$ cat config.mk
export PLATFORM = asap7
export DESIGN_NAME = instr_encoder
export DESIGN_NICKNAME = d
export VERILOG_FILES = /design/src/rtl/instr_encoder_pkg.sv /design/src/rtl/instr_encoder_fifo.sv /design/src/rtl/instr_encoder.sv
export SDC_FILE = /design/constraint.sdc
export NUM_CORES = 1
export LEC_CHECK = 0
export BUFFER_PORTS_ARGS = -buffer_cell BUFx2_ASAP7_75t_R
export CORE_MARGIN = 2
export CORE_UTILIZATION = 23
export CORNER = WC
export CTS_BUF_LIST = BUFx8_ASAP7_75t_R BUFx16f_ASAP7_75t_R
export CTS_CLUSTER_DIAMETER = 30
export DETAILED_ROUTE_END_ITERATION = 6
export PLACE_DENSITY_LB_ADDON = 0.1
export SLEW_MARGIN = 20
export SYNTH_ARGS = -nofsm -noshare
export SYNTH_HDL_FRONTEND = slang
export SYNTH_HIERARCHICAL = 1
export SYNTH_MINIMUM_KEEP_SIZE = 0
export SYNTH_SLANG_ARGS = --single-unit
$ cat constraint.sdc
# times in ps, capacitances in fF
create_clock -name clk -period 895 [get_ports clk]
set_input_delay 44.75 -clock clk [delete_from_list [all_inputs] [get_ports clk]]
set_output_delay 44.75 -clock clk [all_outputs]
set_load 1 [all_outputs]
$ cat src/rtl/instr_encoder_pkg.sv
// Shared definitions for the MIPS instruction encoder: operation IDs,
// opcode/function constants and instruction field bit ranges.
package instr_encoder_pkg;

  typedef enum logic [5:0] {
    OP_ADD, OP_ADDU, OP_SUB, OP_SUBU, OP_AND, OP_OR, OP_XOR, OP_NOR, OP_SLT, OP_SLTU,
    OP_SLL, OP_SRL, OP_SRA, OP_SLLV, OP_SRLV, OP_SRAV, OP_JR, OP_JALR,
    OP_MULT, OP_MULTU, OP_DIV, OP_DIVU, OP_MFHI, OP_MFLO, OP_MTHI, OP_MTLO,
    OP_ADDI, OP_ADDIU, OP_SLTI, OP_SLTIU, OP_ANDI, OP_ORI, OP_XORI, OP_LUI,
    OP_LB, OP_LH, OP_LW, OP_LBU, OP_LHU, OP_SB, OP_SH, OP_SW,
    OP_BEQ, OP_BNE, OP_BLEZ, OP_BGTZ, OP_BLTZ, OP_BGEZ, OP_JAL, OP_J
  } op_e;

  localparam logic [5:0] OPCODE_SPECIAL = 6'h00;
  localparam logic [5:0] OPCODE_REGIMM  = 6'h01;
  localparam logic [5:0] OPCODE_J       = 6'h02;
  localparam logic [5:0] OPCODE_JAL     = 6'h03;
  localparam logic [5:0] OPCODE_BEQ     = 6'h04;
  localparam logic [5:0] OPCODE_BNE     = 6'h05;
  localparam logic [5:0] OPCODE_BLEZ    = 6'h06;
  localparam logic [5:0] OPCODE_BGTZ    = 6'h07;
  localparam logic [5:0] OPCODE_ADDI    = 6'h08;
  localparam logic [5:0] OPCODE_ADDIU   = 6'h09;
  localparam logic [5:0] OPCODE_SLTI    = 6'h0a;
  localparam logic [5:0] OPCODE_SLTIU   = 6'h0b;
  localparam logic [5:0] OPCODE_ANDI    = 6'h0c;
  localparam logic [5:0] OPCODE_ORI     = 6'h0d;
  localparam logic [5:0] OPCODE_XORI    = 6'h0e;
  localparam logic [5:0] OPCODE_LUI     = 6'h0f;
  localparam logic [5:0] OPCODE_LB      = 6'h20;
  localparam logic [5:0] OPCODE_LH      = 6'h21;
  localparam logic [5:0] OPCODE_LW      = 6'h23;
  localparam logic [5:0] OPCODE_LBU     = 6'h24;
  localparam logic [5:0] OPCODE_LHU     = 6'h25;
  localparam logic [5:0] OPCODE_SB      = 6'h28;
  localparam logic [5:0] OPCODE_SH      = 6'h29;
  localparam logic [5:0] OPCODE_SW      = 6'h2b;

  localparam logic [5:0] FUNC_SLL   = 6'h00;
  localparam logic [5:0] FUNC_SRL   = 6'h02;
  localparam logic [5:0] FUNC_SRA   = 6'h03;
  localparam logic [5:0] FUNC_SLLV  = 6'h04;
  localparam logic [5:0] FUNC_SRLV  = 6'h06;
  localparam logic [5:0] FUNC_SRAV  = 6'h07;
  localparam logic [5:0] FUNC_JR    = 6'h08;
  localparam logic [5:0] FUNC_JALR  = 6'h09;
  localparam logic [5:0] FUNC_MFHI  = 6'h10;
  localparam logic [5:0] FUNC_MTHI  = 6'h11;
  localparam logic [5:0] FUNC_MFLO  = 6'h12;
  localparam logic [5:0] FUNC_MTLO  = 6'h13;
  localparam logic [5:0] FUNC_MULT  = 6'h18;
  localparam logic [5:0] FUNC_MULTU = 6'h19;
  localparam logic [5:0] FUNC_DIV   = 6'h1a;
  localparam logic [5:0] FUNC_DIVU  = 6'h1b;
  localparam logic [5:0] FUNC_ADD   = 6'h20;
  localparam logic [5:0] FUNC_ADDU  = 6'h21;
  localparam logic [5:0] FUNC_SUB   = 6'h22;
  localparam logic [5:0] FUNC_SUBU  = 6'h23;
  localparam logic [5:0] FUNC_AND   = 6'h24;
  localparam logic [5:0] FUNC_OR    = 6'h25;
  localparam logic [5:0] FUNC_XOR   = 6'h26;
  localparam logic [5:0] FUNC_NOR   = 6'h27;
  localparam logic [5:0] FUNC_SLT   = 6'h2a;
  localparam logic [5:0] FUNC_SLTU  = 6'h2b;

  localparam logic [4:0] REGIMM_BLTZ = 5'b00000;
  localparam logic [4:0] REGIMM_BGEZ = 5'b00001;

  localparam int unsigned OPCODE_MSB = 31, OPCODE_LSB = 26;
  localparam int unsigned RS_MSB     = 25, RS_LSB     = 21;
  localparam int unsigned RT_MSB     = 20, RT_LSB     = 16;
  localparam int unsigned RD_MSB     = 15, RD_LSB     = 11;
  localparam int unsigned SHAMT_MSB  = 10, SHAMT_LSB  = 6;
  localparam int unsigned FUNC_MSB   = 5,  FUNC_LSB   = 0;
  localparam int unsigned IMM_MSB    = 15, IMM_LSB    = 0;
  localparam int unsigned TARGET_MSB = 25, TARGET_LSB = 0;

  // Multiply/divide unit operations, which can be compiled out.
  function automatic logic is_mdu(input logic [5:0] op);
    return op inside {OP_MULT, OP_MULTU, OP_DIV, OP_DIVU,
                      OP_MFHI, OP_MFLO, OP_MTHI, OP_MTLO};
  endfunction

endpackage

$ cat src/rtl/instr_encoder_fifo.sv
// Circular-buffer FIFO for encoded words. The head output holds the last
// popped word while empty so the consumer never sees a stale slot.
module instr_fifo #(
  parameter int unsigned WIDTH = 32,
  parameter int unsigned DEPTH = 4
) (
  input  logic             clk,
  input  logic             reset,
  input  logic             push,
  input  logic [WIDTH-1:0] push_data,
  input  logic             pop,
  output logic             full,
  output logic             empty,
  output logic [WIDTH-1:0] head
);

  localparam int unsigned PTR_W = $clog2(DEPTH);

  logic [WIDTH-1:0] mem_q [DEPTH];
  logic [WIDTH-1:0] mem_d [DEPTH];
  logic [PTR_W-1:0] wr_ptr_q, wr_ptr_d, rd_ptr_q, rd_ptr_d;
  logic [PTR_W:0]   count_q, count_d;
  logic [WIDTH-1:0] last_q, last_d;
  logic             push_ok, pop_ok;

  assign full    = (count_q == (PTR_W+1)'(DEPTH));
  assign empty   = (count_q == '0);
  assign push_ok = push && !full;
  assign pop_ok  = pop && !empty;
  assign head    = empty ? last_q : mem_q[rd_ptr_q];

  // Next pointers, occupancy, storage write and held-head value.
  always_comb begin
    mem_d    = mem_q;
    wr_ptr_d = wr_ptr_q;
    rd_ptr_d = rd_ptr_q;
    count_d  = count_q;
    last_d   = last_q;
    if (push_ok) begin
      mem_d[wr_ptr_q] = push_data;
      wr_ptr_d        = wr_ptr_q + PTR_W'(1);
    end
    if (pop_ok) begin
      last_d   = mem_q[rd_ptr_q];
      rd_ptr_d = rd_ptr_q + PTR_W'(1);
    end
    case ({push_ok, pop_ok})
      2'b10:   count_d = count_q + (PTR_W+1)'(1);
      2'b01:   count_d = count_q - (PTR_W+1)'(1);
      default: count_d = count_q;
    endcase
  end

  // State registers; storage needs no reset because occupancy gates it.
  always_ff @(posedge clk) begin
    mem_q <= mem_d;
    if (reset) begin
      wr_ptr_q <= '0;
      rd_ptr_q <= '0;
      count_q  <= '0;
      last_q   <= '0;
    end else begin
      wr_ptr_q <= wr_ptr_d;
      rd_ptr_q <= rd_ptr_d;
      count_q  <= count_d;
      last_q   <= last_d;
    end
  end

endmodule

$ cat src/rtl/instr_encoder.sv
// MIPS instruction encoder: op_id + fields -> canonical 32-bit word, queued
// through instr_fifo. Macro MDU_OPS_EN enables the multiply/divide ops.
module instr_encoder
  import instr_encoder_pkg::*;
#(
  parameter int unsigned DEPTH = 4,
  parameter int unsigned CNT_W = 16
) (
  input  logic             clk,
  input  logic             reset,
  input  logic             in_valid,
  output logic             in_ready,
  input  logic [5:0]       op_id,
  input  logic [4:0]       rs,
  input  logic [4:0]       rt,
  input  logic [4:0]       rd,
  input  logic [4:0]       shamt,
  input  logic [15:0]      imm,
  input  logic [25:0]      target,
  output logic             out_valid,
  input  logic             out_ready,
  output logic [31:0]      instr,
  output logic             err,
  output logic [CNT_W-1:0] enc_count
);

  logic [31:0]      word;
  logic             known, legal, mdu_ok, accept, push, full, empty;
  logic             is_r, is_j;
  logic [5:0]       opc, func;
  logic [4:0]       f_rs, f_rt, f_rd, f_sh;
  logic             err_q, err_d;
  logic [CNT_W-1:0] enc_count_q, enc_count_d;

`ifdef MDU_OPS_EN
  assign mdu_ok = 1'b1;
`else
  assign mdu_ok = 1'b0;
`endif

  assign in_ready  = !full;
  assign accept    = in_valid && in_ready;
  assign push      = accept && legal;
  assign out_valid = !empty;
  assign err       = err_q;
  assign enc_count = enc_count_q;

  // Encode mux: pick format, opcode/func, and zero fields the op ignores.
  always_comb begin
    known = 1'b1;
    is_r  = 1'b1;
    is_j  = 1'b0;
    opc   = OPCODE_SPECIAL;
    func  = '0;
    f_rs  = rs;
    f_rt  = rt;
    f_rd  = rd;
    f_sh  = shamt;
    case (op_id)
      OP_ADD:   begin func = FUNC_ADD;  f_sh = '0; end
      OP_ADDU:  begin func = FUNC_ADDU; f_sh = '0; end
      OP_SUB:   begin func = FUNC_SUB;  f_sh = '0; end
      OP_SUBU:  begin func = FUNC_SUBU; f_sh = '0; end
      OP_AND:   begin func = FUNC_AND;  f_sh = '0; end
      OP_OR:    begin func = FUNC_OR;   f_sh = '0; end
      OP_XOR:   begin func = FUNC_XOR;  f_sh = '0; end
      OP_NOR:   begin func = FUNC_NOR;  f_sh = '0; end
      OP_SLT:   begin func = FUNC_SLT;  f_sh = '0; end
      OP_SLTU:  begin func = FUNC_SLTU; f_sh = '0; end
      OP_SLL:   begin func = FUNC_SLL;  f_rs = '0; end
      OP_SRL:   begin func = FUNC_SRL;  f_rs = '0; end
      OP_SRA:   begin func = FUNC_SRA;  f_rs = '0; end
      OP_SLLV:  begin func = FUNC_SLLV; f_sh = '0; end
      OP_SRLV:  begin func = FUNC_SRLV; f_sh = '0; end
      OP_SRAV:  begin func = FUNC_SRAV; f_sh = '0; end
      OP_JR:    begin func = FUNC_JR;   f_rt = '0; f_rd = '0; f_sh = '0; end
      OP_JALR:  begin func = FUNC_JALR; f_rt = '0; f_sh = '0; end
      OP_MULT:  begin func = FUNC_MULT;  f_rd = '0; f_sh = '0; end
      OP_MULTU: begin func = FUNC_MULTU; f_rd = '0; f_sh = '0; end
      OP_DIV:   begin func = FUNC_DIV;   f_rd = '0; f_sh = '0; end
      OP_DIVU:  begin func = FUNC_DIVU;  f_rd = '0; f_sh = '0; end
      OP_MFHI:  begin func = FUNC_MFHI;  f_rs = '0; f_rt = '0; f_sh = '0; end
      OP_MFLO:  begin func = FUNC_MFLO;  f_rs = '0; f_rt = '0; f_sh = '0; end
      OP_MTHI:  begin func = FUNC_MTHI;  f_rt = '0; f_rd = '0; f_sh = '0; end
      OP_MTLO:  begin func = FUNC_MTLO;  f_rt = '0; f_rd = '0; f_sh = '0; end
      OP_ADDI:  begin is_r = 1'b0; opc = OPCODE_ADDI;  end
      OP_ADDIU: begin is_r = 1'b0; opc = OPCODE_ADDIU; end
      OP_SLTI:  begin is_r = 1'b0; opc = OPCODE_SLTI;  end
      OP_SLTIU: begin is_r = 1'b0; opc = OPCODE_SLTIU; end
      OP_ANDI:  begin is_r = 1'b0; opc = OPCODE_ANDI;  end
      OP_ORI:   begin is_r = 1'b0; opc = OPCODE_ORI;   end
      OP_XORI:  begin is_r = 1'b0; opc = OPCODE_XORI;  end
      OP_LUI:   begin is_r = 1'b0; opc = OPCODE_LUI;  f_rs = '0; end
      OP_LB:    begin is_r = 1'b0; opc = OPCODE_LB;    end
      OP_LH:    begin is_r = 1'b0; opc = OPCODE_LH;    end
      OP_LW:    begin is_r = 1'b0; opc = OPCODE_LW;    end
      OP_LBU:   begin is_r = 1'b0; opc = OPCODE_LBU;   end
      OP_LHU:   begin is_r = 1'b0; opc = OPCODE_LHU;   end
      OP_SB:    begin is_r = 1'b0; opc = OPCODE_SB;    end
      OP_SH:    begin is_r = 1'b0; opc = OPCODE_SH;    end
      OP_SW:    begin is_r = 1'b0; opc = OPCODE_SW;    end
      OP_BEQ:   begin is_r = 1'b0; opc = OPCODE_BEQ;   end
      OP_BNE:   begin is_r = 1'b0; opc = OPCODE_BNE;   end
      OP_BLEZ:  begin is_r = 1'b0; opc = OPCODE_BLEZ; f_rt = '0; end
      OP_BGTZ:  begin is_r = 1'b0; opc = OPCODE_BGTZ; f_rt = '0; end
      OP_BLTZ:  begin is_r = 1'b0; opc = OPCODE_REGIMM; f_rt = REGIMM_BLTZ; end
      OP_BGEZ:  begin is_r = 1'b0; opc = OPCODE_REGIMM; f_rt = REGIMM_BGEZ; end
      OP_JAL:   begin is_r = 1'b0; is_j = 1'b1; opc = OPCODE_JAL; end
      OP_J:     begin is_r = 1'b0; is_j = 1'b1; opc = OPCODE_J;   end
      default:  known = 1'b0;
    endcase
    legal = known && (mdu_ok || !is_mdu(op_id));
  end

  // Assemble the word from the selected format and fields.
  always_comb begin
    word = '0;
    word[OPCODE_MSB:OPCODE_LSB] = opc;
    if (is_j) begin
      word[TARGET_MSB:TARGET_LSB] = target;
    end else begin
      word[RS_MSB:RS_LSB] = f_rs;
      word[RT_MSB:RT_LSB] = f_rt;
      if (is_r) begin
        word[RD_MSB:RD_LSB]       = f_rd;
        word[SHAMT_MSB:SHAMT_LSB] = f_sh;
        word[FUNC_MSB:FUNC_LSB]   = func;
      end else begin
        word[IMM_MSB:IMM_LSB] = imm;
      end
    end
  end

  // Error pulse and encoded-word counter next state.
  always_comb begin
    err_d       = accept && !legal;
    enc_count_d = enc_count_q + (push ? CNT_W'(1) : CNT_W'(0));
  end

  // Status registers.
  always_ff @(posedge clk) begin
    if (reset) begin
      err_q       <= 1'b0;
      enc_count_q <= '0;
    end else begin
      err_q       <= err_d;
      enc_count_q <= enc_count_d;
    end
  end

  instr_fifo #(
    .WIDTH(32),
    .DEPTH(DEPTH)
  ) u_fifo (
    .clk       (clk),
    .reset     (reset),
    .push      (push),
    .push_data (word),
    .pop       (out_ready),
    .full      (full),
    .empty     (empty),
    .head      (instr)
  );

endmodule

==> metrics.md, run 1 <==
| Metric | Value |
|---|---|
| Status | `completed` |
| Worst Hold Launch | `target[4]` |
| Setup TNS | `0 ps` |
| Initial core utilization | `23.4%` |
| Clock Tree Root | `BUFx8` |
| Critical path class | `reg -> out` |
| Most frequent cells in the layout | `202 x AO21x1, 180 x DFFHQNx1, 135 x INVx1, 135 x BUFx2, 113 x NOR2x1` |
| Row cnt | `92` |
| DRC | `0` |
| Top-area cell type share of the netlist area | `36.9%` |
| Final worst path period share | `roughly 75%` |
| R2R Path Start | `u_fifo/count_q[1]` |
| Fmax | `1.48 GHz` |
| TritonCTS clock tree | `done` |
| RSZ-0062 raised after global routing | `false` |
| First-pass GRT wire length | `a little under 6 mm` |
| Nets | `1,326` |
| Total CTS buffers | `17` |
| Placement Cell Area | `151 µm²` |
| Top_reg_cell synth | `DFFHQNx1` |
| Post-route insts no fill | `around 1,500` |
| #FFs+latches synth | `184` |
| Yosys warnings | `33` |
| WHS Path Cells | `3` |
| Die Y | `29.1 µm` |
| Critical path startpoint category | `flip-flop` |
| Endpoints failing hold | `0` |
| Pre-Repair DR Iteration Count | `4` |
| Detail Placement HPWL | `roughly 2.8 mm` |
| Gr usage total | `5.61%` |
| Tmin final | `674 ps` |
| Largest net degree at the start of global routing | `66` |
| Placer Congestion | `0.525` |
| Final setup viols | `0` |
| # IOs | `123` |
| Post-Syn Area | `145 µm²` |
| Total Wirelength | `~4 mm` |
| Worst-margin pin slew | `~210 ps` |
| Commonest non-fill, non-tap cell in the layout | `AO21x1` |
| Area Growth Syn to Fin | `9.72%` |
| Fin area | `between 150 and 200 µm²` |
| DIE WIDTH | `29.1 µm` |
| Clock slew at reported path FFs | `21 ps` |
| Dpl cells | `between 1,000 and 1,500` |
| Worst Path Arrival | `629 ps` |
| Core area | `622 µm²` |
| Sink of the worst hold path | `u_fifo/mem_q[100]` |
| Remaining global-route overflow | `0` |
| Port Buffers | `122` |
| Clock sink total | `184` |
| Htree depth | `4` |
| Worst R2R Setup Slack | `236 ps` |
| Ys async rst share | `0%` |
| P per Cell Area | `4290 nW/µm²` |
| Via count | `just over 10,000` |
| Distinct cells, synth | `42` |
| Max clock buf depth | `2` |
| Postcts setup bufs | `0` |
| Slew Viols, Final | `0` |
| Worst-Skew Late Latency | `~120 ps` |
| Synth top area cells | `DFFHQNx1 37%, AO21x1 12%, NOR2x1 6.8%` |
| Peak supply drop | `1.41 mV` |
| DRT antenna net count | `0` |
| Vias in the first global route | `approximately 9,100` |
| Synth area leader | `DFFHQNx1` |
| Vias/cell | `7.07` |
| Syn avg cell area | `0.122 µm²` |
| Share of layout cells above drive strength 1 | `29.1%` |
| Cells after synthesis | `1,192` |
| Crit end category | `output port` |
| Diode count | `0` |
| R2R cell count | `9` |
| Worst slack at placement | `236 ps` |
| Finished Core Util | `25.6%` |
| Crit Path Max Fanout | `37` |
| WL/cell | `2.73 µm` |
| Seq/Total Area, Yosys | `36.9%` |
| Worst setup margin | `between 200 and 250 ps` |
| Clock Skew | `10.0 ps` |
| Iter 0 DRT Violations | `265` |
| Max-cap violations | `0` |
| Slew headroom | `roughly a third` |
| Leakage power | `1970 nW` |
| Capture point of the worst reg-to-reg path | `u_fifo/mem_q[89]` |
| Required time of the critical path | `850 ps` |
| Die ar. | `849 µm²` |
| Min-Delay Path Class | `in -> reg` |
[worst max-delay path, cell delays in order (launching register included)]
cell	delay, ps
DFFHQNx3	178
BUFx3	121
NAND2x1	30
OA211x2	59
AO21x1	40
OA21x2	39
BUFx2	31
[timing repair]
item	in CTS	in global routing
endpoints found under the hold margin	6	3
resized for setup	0	0
hold buffers	5	3
[area by class of cell]
type                       count  area (µm²)
multi-input combinational    764        75.3
sequential                   184        53.7
clock buffer                  20        5.98
clock inverter                12        1.11
tie                            4       0.175
tap                          184        5.37
inverter                     134        5.90
fill                        2837         463
timing repair buffer         149        12.0
[kinds of logic (layout without fill, tap and decap cells)]
logic type | after synthesis | count (layout) | synth area share (%)
compound gates | 447 | 447 | 31.7
simple gates | 308 | 308 | 19.1
buf+inv | 243 | 315 | 11.3
flops | 184 | 184 | 36.9
xor+xnor | 8 | 8 | 0.882
fa+ha+maj | 1 | 1 | 0.0902
other cells | 1 | 4 | 0.0301
[cell usage after synthesis, drive strengths merged (2+ instances only)]
master,n
AND2,22
AND3,48
AND4,6
AO21,211
AO221,6
AO222,13
AO32,17
AOI21,68
AOI211,2
BUF,109
DFFHQN,184
INV,134
NAND2,79
NOR2,113
OA21,79
OA211,39
OAI21,10
OR2,7
OR3,21
OR4,7
OR5,3
XNOR2,7
[routing by layer]
metal,GRT usage (%),wire [µm],vias to the layer above
M7,0,0,-
M6,0,0,0
M5,1.82,120,0
M4,2.02,243,78
M3,9.13,1590,373
M2,14.7,2010,5658
M1,-,-,4146
[worst max-delay path by stage]
| stage | cells after the start | startpoint | to | slack (ps) |
|---|---|---|---|---|
| after floorplan | 10 | u_fifo/count_q[0] | u_fifo/wr_ptr_q[1] | 388 |
| after global placement | 8 | op_id[4] | u_fifo/mem_q[89] | 247 |
| after detailed placement | 8 | op_id[4] | u_fifo/mem_q[89] | 236 |
| after CTS | 6 | u_fifo/rd_ptr_q[0] | instr[3] | 206 |
| after global routing | 6 | u_fifo/rd_ptr_q[0] | instr[10] | 189 |
| final | 6 | u_fifo/rd_ptr_q[0] | instr[2] | 221 |
[stage by stage]
step / power, mW / hold slack (ps)
final: 0.685 / 8.01
after global routing: 0.713 / 0.247
after CTS: 0.691 / 0.342
after detailed placement: 0.493 / 101
after global placement: 0.492 / 101
after floorplan: 0.465 / 62.4
[power by group]
part / total, mW / switching [mW] / internal, mW
logic: 0.170 / 0.0773 / 0.0919
registers: 0.316 / 0.0372 / 0.278
clock network: 0.199 / 0.0822 / 0.116
total: 0.685 / 0.197 / 0.486
[state kept, by name, indices dropped and copies added, names as in the netlist]
register and count:
enc_count 16, err 1, u_fifo/count_q 3, u_fifo/last_q 32, u_fifo/mem_q 128, u_fifo/rd_ptr_q 2, u_fifo/wr_ptr_q 2
(Power assumes the default switching activity.)
==> inputs of run 2 (changes only) <==
==> constraint.sdc (replaced) <==
# times in ps, capacitances in fF
create_clock -name clk -period 695 [get_ports clk]
set_input_delay 34.75 -clock clk [delete_from_list [all_inputs] [get_ports clk]]
set_output_delay 34.75 -clock clk [all_outputs]
set_load 1 [all_outputs]
==> run 2 against run 1 <==
Compared with the run above: clock power is 29% higher; utilization is 0.36 points higher; clock skew is 5.3 ps higher; die area stayed put; final cell count is 2.6% higher; first-iteration DRC count is 19% lower; largest cell class unchanged.
==> metrics.md, run 2 (synthesized netlist as in run 1, its figures left out) <==
| Metric | Value |
|---|---|
| Capture point of the worst reg-to-reg path | `u_fifo/mem_q[53]` |
| Diode count | `0 (unchanged)` |
| Crit end category | `flip-flop` |
| Final setup viols | `0 (unchanged)` |
| Leakage power | `2010 nW (+1.9%)` |
| Worst R2R Setup Slack | `83 ps (-153 ps)` |
| Setup TNS | `0 ps (unchanged)` |
| Crit. Startpoint | `u_fifo/count_q[1]` |
| DR WL M4 | `291 µm (+20%)` |
| Peak supply drop | `1.43 mV (+1.3%)` |
| Initial core utilization | `23.4% (unchanged)` |
| Row cnt | `92 (unchanged)` |
| Critical path startpoint category | `flip-flop` |
| Final worst path period share | `88.0%` |
| Final hold slack | `5.70 ps (-2.31 ps)` |
| Min-Delay Path Class | `in -> reg` |
| Core area | `622 µm² (unchanged)` |
| Max clock buf depth | `2 (unchanged)` |
| Share of layout cells above drive strength 1 | `31.3% (+2.1 points)` |
| Worst Path Arrival | `704 ps (+76 ps)` |
| Remaining global-route overflow | `0 (unchanged)` |
| Length of routed wiring on M2 | `1.99 mm (-0.85%)` |
| Worst-margin pin slew | `217 ps (+5.77 ps)` |
| Total Wirelength | `4.03 mm (+1.5%)` |
| CP Cell Sequence | `NAND2x2 -> NOR2x1 -> INVx1 -> OA211x2 -> AND2x4 -> OA211x2 -> BUFx2 -> AND3x1 -> AO21x1` |
| Area Growth Syn to Fin | `11.2%` |
| R2R Path Start | `u_fifo/count_q[1]` |
| RSZ-0062 raised after global routing | `false` |
| Worst-Skew Late Latency | `124 ps (+5 ps)` |
| Htree depth | `4 (unchanged)` |
| DRC | `0 (unchanged)` |
| Slew headroom | `32.1% (-1.8 points)` |
| Vias in the first global route | `9,430 (+3.1%)` |
| P per Cell Area | `5450 nW/µm² (+27%)` |
| Gr usage total | `5.66% (+0.042 points)` |
| Via count | `10,500 (+2.3%)` |
| Tmin final | `612 ps` |
| Iter 0 DRT Violations | `215 (-19%)` |
| Max reg flops | `128 (unchanged)` |
| Design Power | `883 µW (+29%)` |
| Die ar. | `849 µm² (unchanged)` |
| DRT antenna net count | `0 (unchanged)` |
| Worst slack at placement | `91.8 ps (-144 ps)` |
| Clock Tree Root | `BUFx8` |
| Max-cap violations | `0 (unchanged)` |
| Most frequent cells in the layout | `202 x AO21x1, 180 x DFFHQNx1, 169 x BUFx2` |
| Total CTS buffers | `17 (unchanged)` |
| WHS Path Cells | `3 (unchanged)` |
| First-pass GRT wire length | `5.84 mm (+0.79%)` |
| Placer Congestion | `0.525 (-0.15%)` |
| Critical path class | `reg -> reg` |
| Port Buffers | `122 (unchanged)` |
| # IOs | `123 (unchanged)` |
| WL/cell | `2.70 µm (-1.1%)` |
| Largest net degree at the start of global routing | `85 (+29%)` |
| Clock slew at reported path FFs | `20 ps (about the same)` |
| Endpoints failing hold | `0 (unchanged)` |
| Slowest CP cell | `DFFHQNx1` |
| DIE WIDTH | `29.1 µm (unchanged)` |
| Crit Path Max Fanout | `32 (-14%)` |
| Fmax | `roughly 1.6 GHz` |
| R2R cell count | `9 (unchanged)` |
| TritonCTS clock tree | `done` |
| Clock Skew | `15.3 ps (+5.27 ps)` |
| Slew Viols, Final | `0 (unchanged)` |
| Worst setup margin | `83.3 ps (-138 ps)` |
| Pre-Repair DR Iteration Count | `4 (unchanged)` |
| Clock sink total | `184 (unchanged)` |
| Post-CTS resize count | `0 (unchanged)` |
| Most flop-heavy register | `u_fifo/mem_q` |
| Status | `completed` |
| Die Y | `29.1 µm (unchanged)` |
| Required time of the critical path | `788 ps (-62 ps)` |
| Crit-path max cell delay | `120 ps (-58 ps)` |
| Nets | `1,364 (+2.9%)` |
| M3 Wirelength | `1.65 mm (+3.6%)` |
| Detail Placement HPWL | `2.75 mm (-1.6%)` |
| Commonest non-fill, non-tap cell in the layout | `AO21x1` |
| Vias/cell | `7.04 (-0.34%)` |
| Worst Hold Launch | `target[22]` |
| Most used cell, CP | `OA211x2` |
| Sink of the worst hold path | `u_fifo/mem_q[118]` |
## run 2: worst max path at each step
stage                               endpoint  slack [ps]  depth (start not counted)
after floorplan           u_fifo/wr_ptr_q[1]         188                         10
after global placement      u_fifo/mem_q[54]          95                          9
after detailed placement    u_fifo/mem_q[55]          92                          9
after CTS                           instr[3]          60                          6
after global routing        u_fifo/mem_q[55]          54                          9
final                       u_fifo/mem_q[53]          83                          9
## run 2: cell type report
type,instances,area (µm²)
well taps,184,5.37
flip-flops and latches,184,53.7
clock buffers,20,5.98
inverters,134,5.90
fillers,2824,461
multi-input cells,764,75.3
clock inverters,12,0.904
repair buffers,187,14.4
tie cells,4,0.175
## run 2: repair_timing
item / in CTS / in global routing
hold endpoints to repair: 68 / 3
hold buffers: 34 / 3
setup buffers: 0 / 0
## run 2: where the power goes
group	internal, mW	switching, mW	leakage [nW]
logic	0.120	0.101	1330
registers	0.358	0.0453	532
clock network	0.150	0.106	144
## run 2: routing by layer
layer	up-vias	share of wire (%)	track usage, %
M3	390	41	9.41
M2	5800	49	14.6
M7	-	0	0
M5	0	2.2	1.28
M4	76	7.2	2.61
M1	4222	-	-
M6	0	0	0
## run 2: per-stage QoR
| stage | instances | utilization (%) | instance area [µm²] |
|---|---|---|---|
| 2_1_floorplan | 1195 | - | 146 |
| 3_3_place_gp | 1416 | 24.4 | 152 |
| 3_5_place_dp | 1416 | 24.4 | 152 |
| 4_1_cts | 1482 | 25.9 | 161 |
| 5_1_grt | 1489 | 26.0 | 162 |
| 6_report | 1489 | 26.0 | 162 |
## run 2: critical path, delay by kind of cell, from the launching register on
kind | cells | cell delay (ps)
flip-flops | 1 | 120
AO/OA/AOI/OAI | 3 | 133
buffers and inverters | 2 | 135
AND/OR/NAND/NOR | 4 | 184
==> inputs of run 3 (changes only) <==
--- a/config.mk
+++ b/config.mk
@@ -5,7 +5,7 @@
 export SDC_FILE = /design/constraint.sdc
 export NUM_CORES = 1
 export LEC_CHECK = 0
-export BUFFER_PORTS_ARGS = -buffer_cell BUFx2_ASAP7_75t_R
+export BUFFER_PORTS_ARGS = -buffer_cell BUFx4_ASAP7_75t_R
 export CORE_MARGIN = 2
 export CORE_UTILIZATION = 23
 export CORNER = WC
==> run 3 against run 2 <==
Compared with the run above: global-route usage is essentially flat; fmax shrank 1.1%; utilization grew 0.19 points; via count shrank 2.9%; clock power grew 2%; sequential cell count is the same; clock skew shrank 4.3 ps; non-clock buffer count shrank 32; final area grew 0.75%; highest routed layer unchanged.
==> metrics.md, run 3 (synthesized netlist as in run 1, its figures left out) <==
| Metric | Value |
|---|---|
| Status | `completed` |
| Core area | `622 µm² (unchanged)` |
| Commonest non-fill, non-tap cell in the layout | `AO21x1` |
| Tmin final | `618 ps (+6.81 ps)` |
| Worst slack at placement | `89.4 ps (-2.35 ps)` |
| Worst R2R Setup Slack | `92 ps (+8 ps)` |
| Clock Skew | `11.0 ps (-4.26 ps)` |
| DRT antenna net count | `0 (unchanged)` |
| R2R Path Start | `u_fifo/count_q[1]` |
| Placer Congestion | `0.521 (-0.71%)` |
| Row cnt | `92 (unchanged)` |
| Crit end category | `output port` |
| Critical path class | `reg -> out` |
| M2 usage | `14.5% (-0.044 points)` |
| R2R cell count | `9 (unchanged)` |
| Nets | `1,332 (-2.3%)` |
| Port Buffers | `122 (unchanged)` |
| Vias in the first global route | `9,220 (-2.2%)` |
| Share of layout cells above drive strength 1 | `29.5% (-1.8 points)` |
| Leakage power | `2090 nW (+4.3%)` |
| Max clock buf depth | `2 (unchanged)` |
| Remaining global-route overflow | `0 (unchanged)` |
| WHS Path Cells | `3 (unchanged)` |
| P per Cell Area | `5480 nW/µm² (+0.41%)` |
| GR M4 Demand/Resource | `2.82% (+0.21 points)` |
| Detail Placement HPWL | `2.81 mm (+2.1%)` |
| Iter 0 DRT Violations | `160 (-26%)` |
| Worst-margin pin slew | `240 ps (+23.1 ps)` |
| Die Y | `29.1 µm (unchanged)` |
| Fin area | `163 µm² (+0.75%)` |
| Storage cell area | `53.7 µm² (unchanged)` |
| Final hold slack | `8.67 ps (+2.97 ps)` |
| Gr usage total | `5.68% (+0.020 points)` |
| Die ar. | `849 µm² (unchanged)` |
| Flop pwr share | `45.4% (-0.3 points)` |
| Total CTS buffers | `17 (unchanged)` |
| Setup TNS | `0 ps (unchanged)` |
| Clock sink total | `184 (unchanged)` |
| Initial core utilization | `23.4% (unchanged)` |
| Most flop-heavy register | `u_fifo/mem_q` |
| Pre-Repair DR Iteration Count | `4 (unchanged)` |
| Placement Cell Area | `155 µm² (+2.4%)` |
| Post-route insts no fill | `1,455 (-2.3%)` |
| Max reg flops | `128 (unchanged)` |
| Dpl cells | `1,415 (-0.071%)` |
| Multi-input gate area | `75.3 µm² (unchanged)` |
| Endpoints failing hold | `0 (unchanged)` |
| First-pass GRT wire length | `5.83 mm (-0.15%)` |
| Switch share | `27.9% (-0.76 points)` |
| Min-Delay Path Class | `in -> reg` |
| Via count | `10,200 (-2.9%)` |
| Most frequent cells in the layout | `202 x AO21x1, 180 x DFFHQNx1, 133 x INVx1` |
| Worst-Skew Late Latency | `121 ps (-3 ps)` |
| Worst Hold Launch | `target[4]` |
| Grt M3 use | `9.25% (-0.16 points)` |
| Slew headroom | `24.9% (-7.2 points)` |
| Peak supply drop | `1.56 mV (+9.3%)` |
| Required time of the critical path | `660 ps (-128 ps)` |
| Slew Viols, Final | `0 (unchanged)` |
| Worst Path Arrival | `584 ps (-121 ps)` |
| Final worst path period share | `89.0% (+0.98 points)` |
| Top Usage Layer GRT | `M2` |
| Critical path startpoint category | `flip-flop` |
| Finished Core Util | `26.2% (+0.19 points)` |
| P_int | `642 µW (+2.2%)` |
| WL/cell | `2.77 µm (+2.3%)` |
| Crit Path Max Fanout | `36 (+13%)` |
| Clock Tree Root | `BUFx8` |
| Post-CTS resize count | `0 (unchanged)` |
| Total Wirelength | `4.03 mm (unchanged)` |
| DIE WIDTH | `29.1 µm (unchanged)` |
| Layout fillers | `2,829 (+0.18%)` |
| Vias/cell | `7.00 (-0.63%)` |
| Psw | `249 µW (-1.5%)` |
| Htree depth | `4 (unchanged)` |
| Worst setup margin | `76.5 ps (-6.81 ps)` |
| Area Growth Syn to Fin | `12.1%` |
| Largest net degree at the start of global routing | `66 (-22%)` |
| TritonCTS clock tree | `done` |
| Comb pwr share | `25.4% (+0.2 points)` |
| # IOs | `123 (unchanged)` |
| RSZ-0062 raised after global routing | `false` |
| Design Power | `893 µW (+1.2%)` |
| Capture point of the worst reg-to-reg path | `u_fifo/mem_q[43]` |
| Final setup viols | `0 (unchanged)` |
| Fmax | `1.62 GHz (-1.1%)` |
| DRC | `0 (unchanged)` |
| Clock slew at reported path FFs | `20 ps (about the same)` |
| Clock share of power | `29.2% (+0.2 points)` |
| Max-cap violations | `0 (unchanged)` |
| Diode count | `0 (unchanged)` |
| Sink of the worst hold path | `u_fifo/mem_q[4]` |
[run 3: cell count changes in the layout (fill, tap and decap cells not counted), moves of 2 or more]
cell and change:
BUFx2 -149, BUFx6f -2, INVx3 +2, BUFx5 +3, INVx6 -3, BUFx4 +122, BUFx3 -6
[run 3: cell type report]
class / instances / share of cell area, %
Sequential cell: 184 / 33.0
Multi-Input combinational cell: 764 / 46.2
Tie cell: 4 / 0.107
Tap cell: 184 / 3.29
Clock buffer: 22 / 3.97
Clock inverter: 8 / 0.304
Timing Repair Buffer: 155 / 9.52
Inverter: 134 / 3.62
[run 3: worst max-delay path by stage]
stage	from	endpoint	depth (start not counted)
after floorplan	u_fifo/count_q[0]	u_fifo/wr_ptr_q[1]	10
after global placement	u_fifo/count_q[1]	u_fifo/mem_q[52]	9
after detailed placement	u_fifo/count_q[1]	u_fifo/mem_q[55]	9
after CTS	u_fifo/rd_ptr_q[1]	instr[29]	6
after global routing	u_fifo/rd_ptr_q[1]	instr[27]	6
final	u_fifo/rd_ptr_q[0]	instr[18]	6
[run 3: power by group through the flow]
| stage | registers (mW) | clock network, mW | logic (mW) |
|---|---|---|---|
| floorplan | 0.408 | 0 | 0.190 |
| global placement | 0.414 | 0 | 0.228 |
| detailed placement | 0.414 | 0 | 0.229 |
| CTS | 0.406 | 0.267 | 0.230 |
| global route | 0.410 | 0.275 | 0.243 |
| finish | 0.405 | 0.261 | 0.227 |
[run 3: metal layers]
layer | routed length [µm] | vias to the layer above
M1 | - | 4156
M2 | 1990 | 5627
M3 | 1640 | 335
M4 | 287 | 66
M5 | 109 | 0
M6 | 0 | 0
M7 | 0 | -
[run 3: worst max-delay path, stage by stage, from the launching register on]
cell and delay (ps):
DFFHQNx3 139, BUFx5 88, NOR2x1 39, AO21x1 47, AO21x1 44, OA21x2 41
BUFx4 42
[run 3: what timing repair did]
item,4_1_cts,5_1_grt
setup buffers,0,0
hold endpoints to repair,12,5
hold buffers,7,3
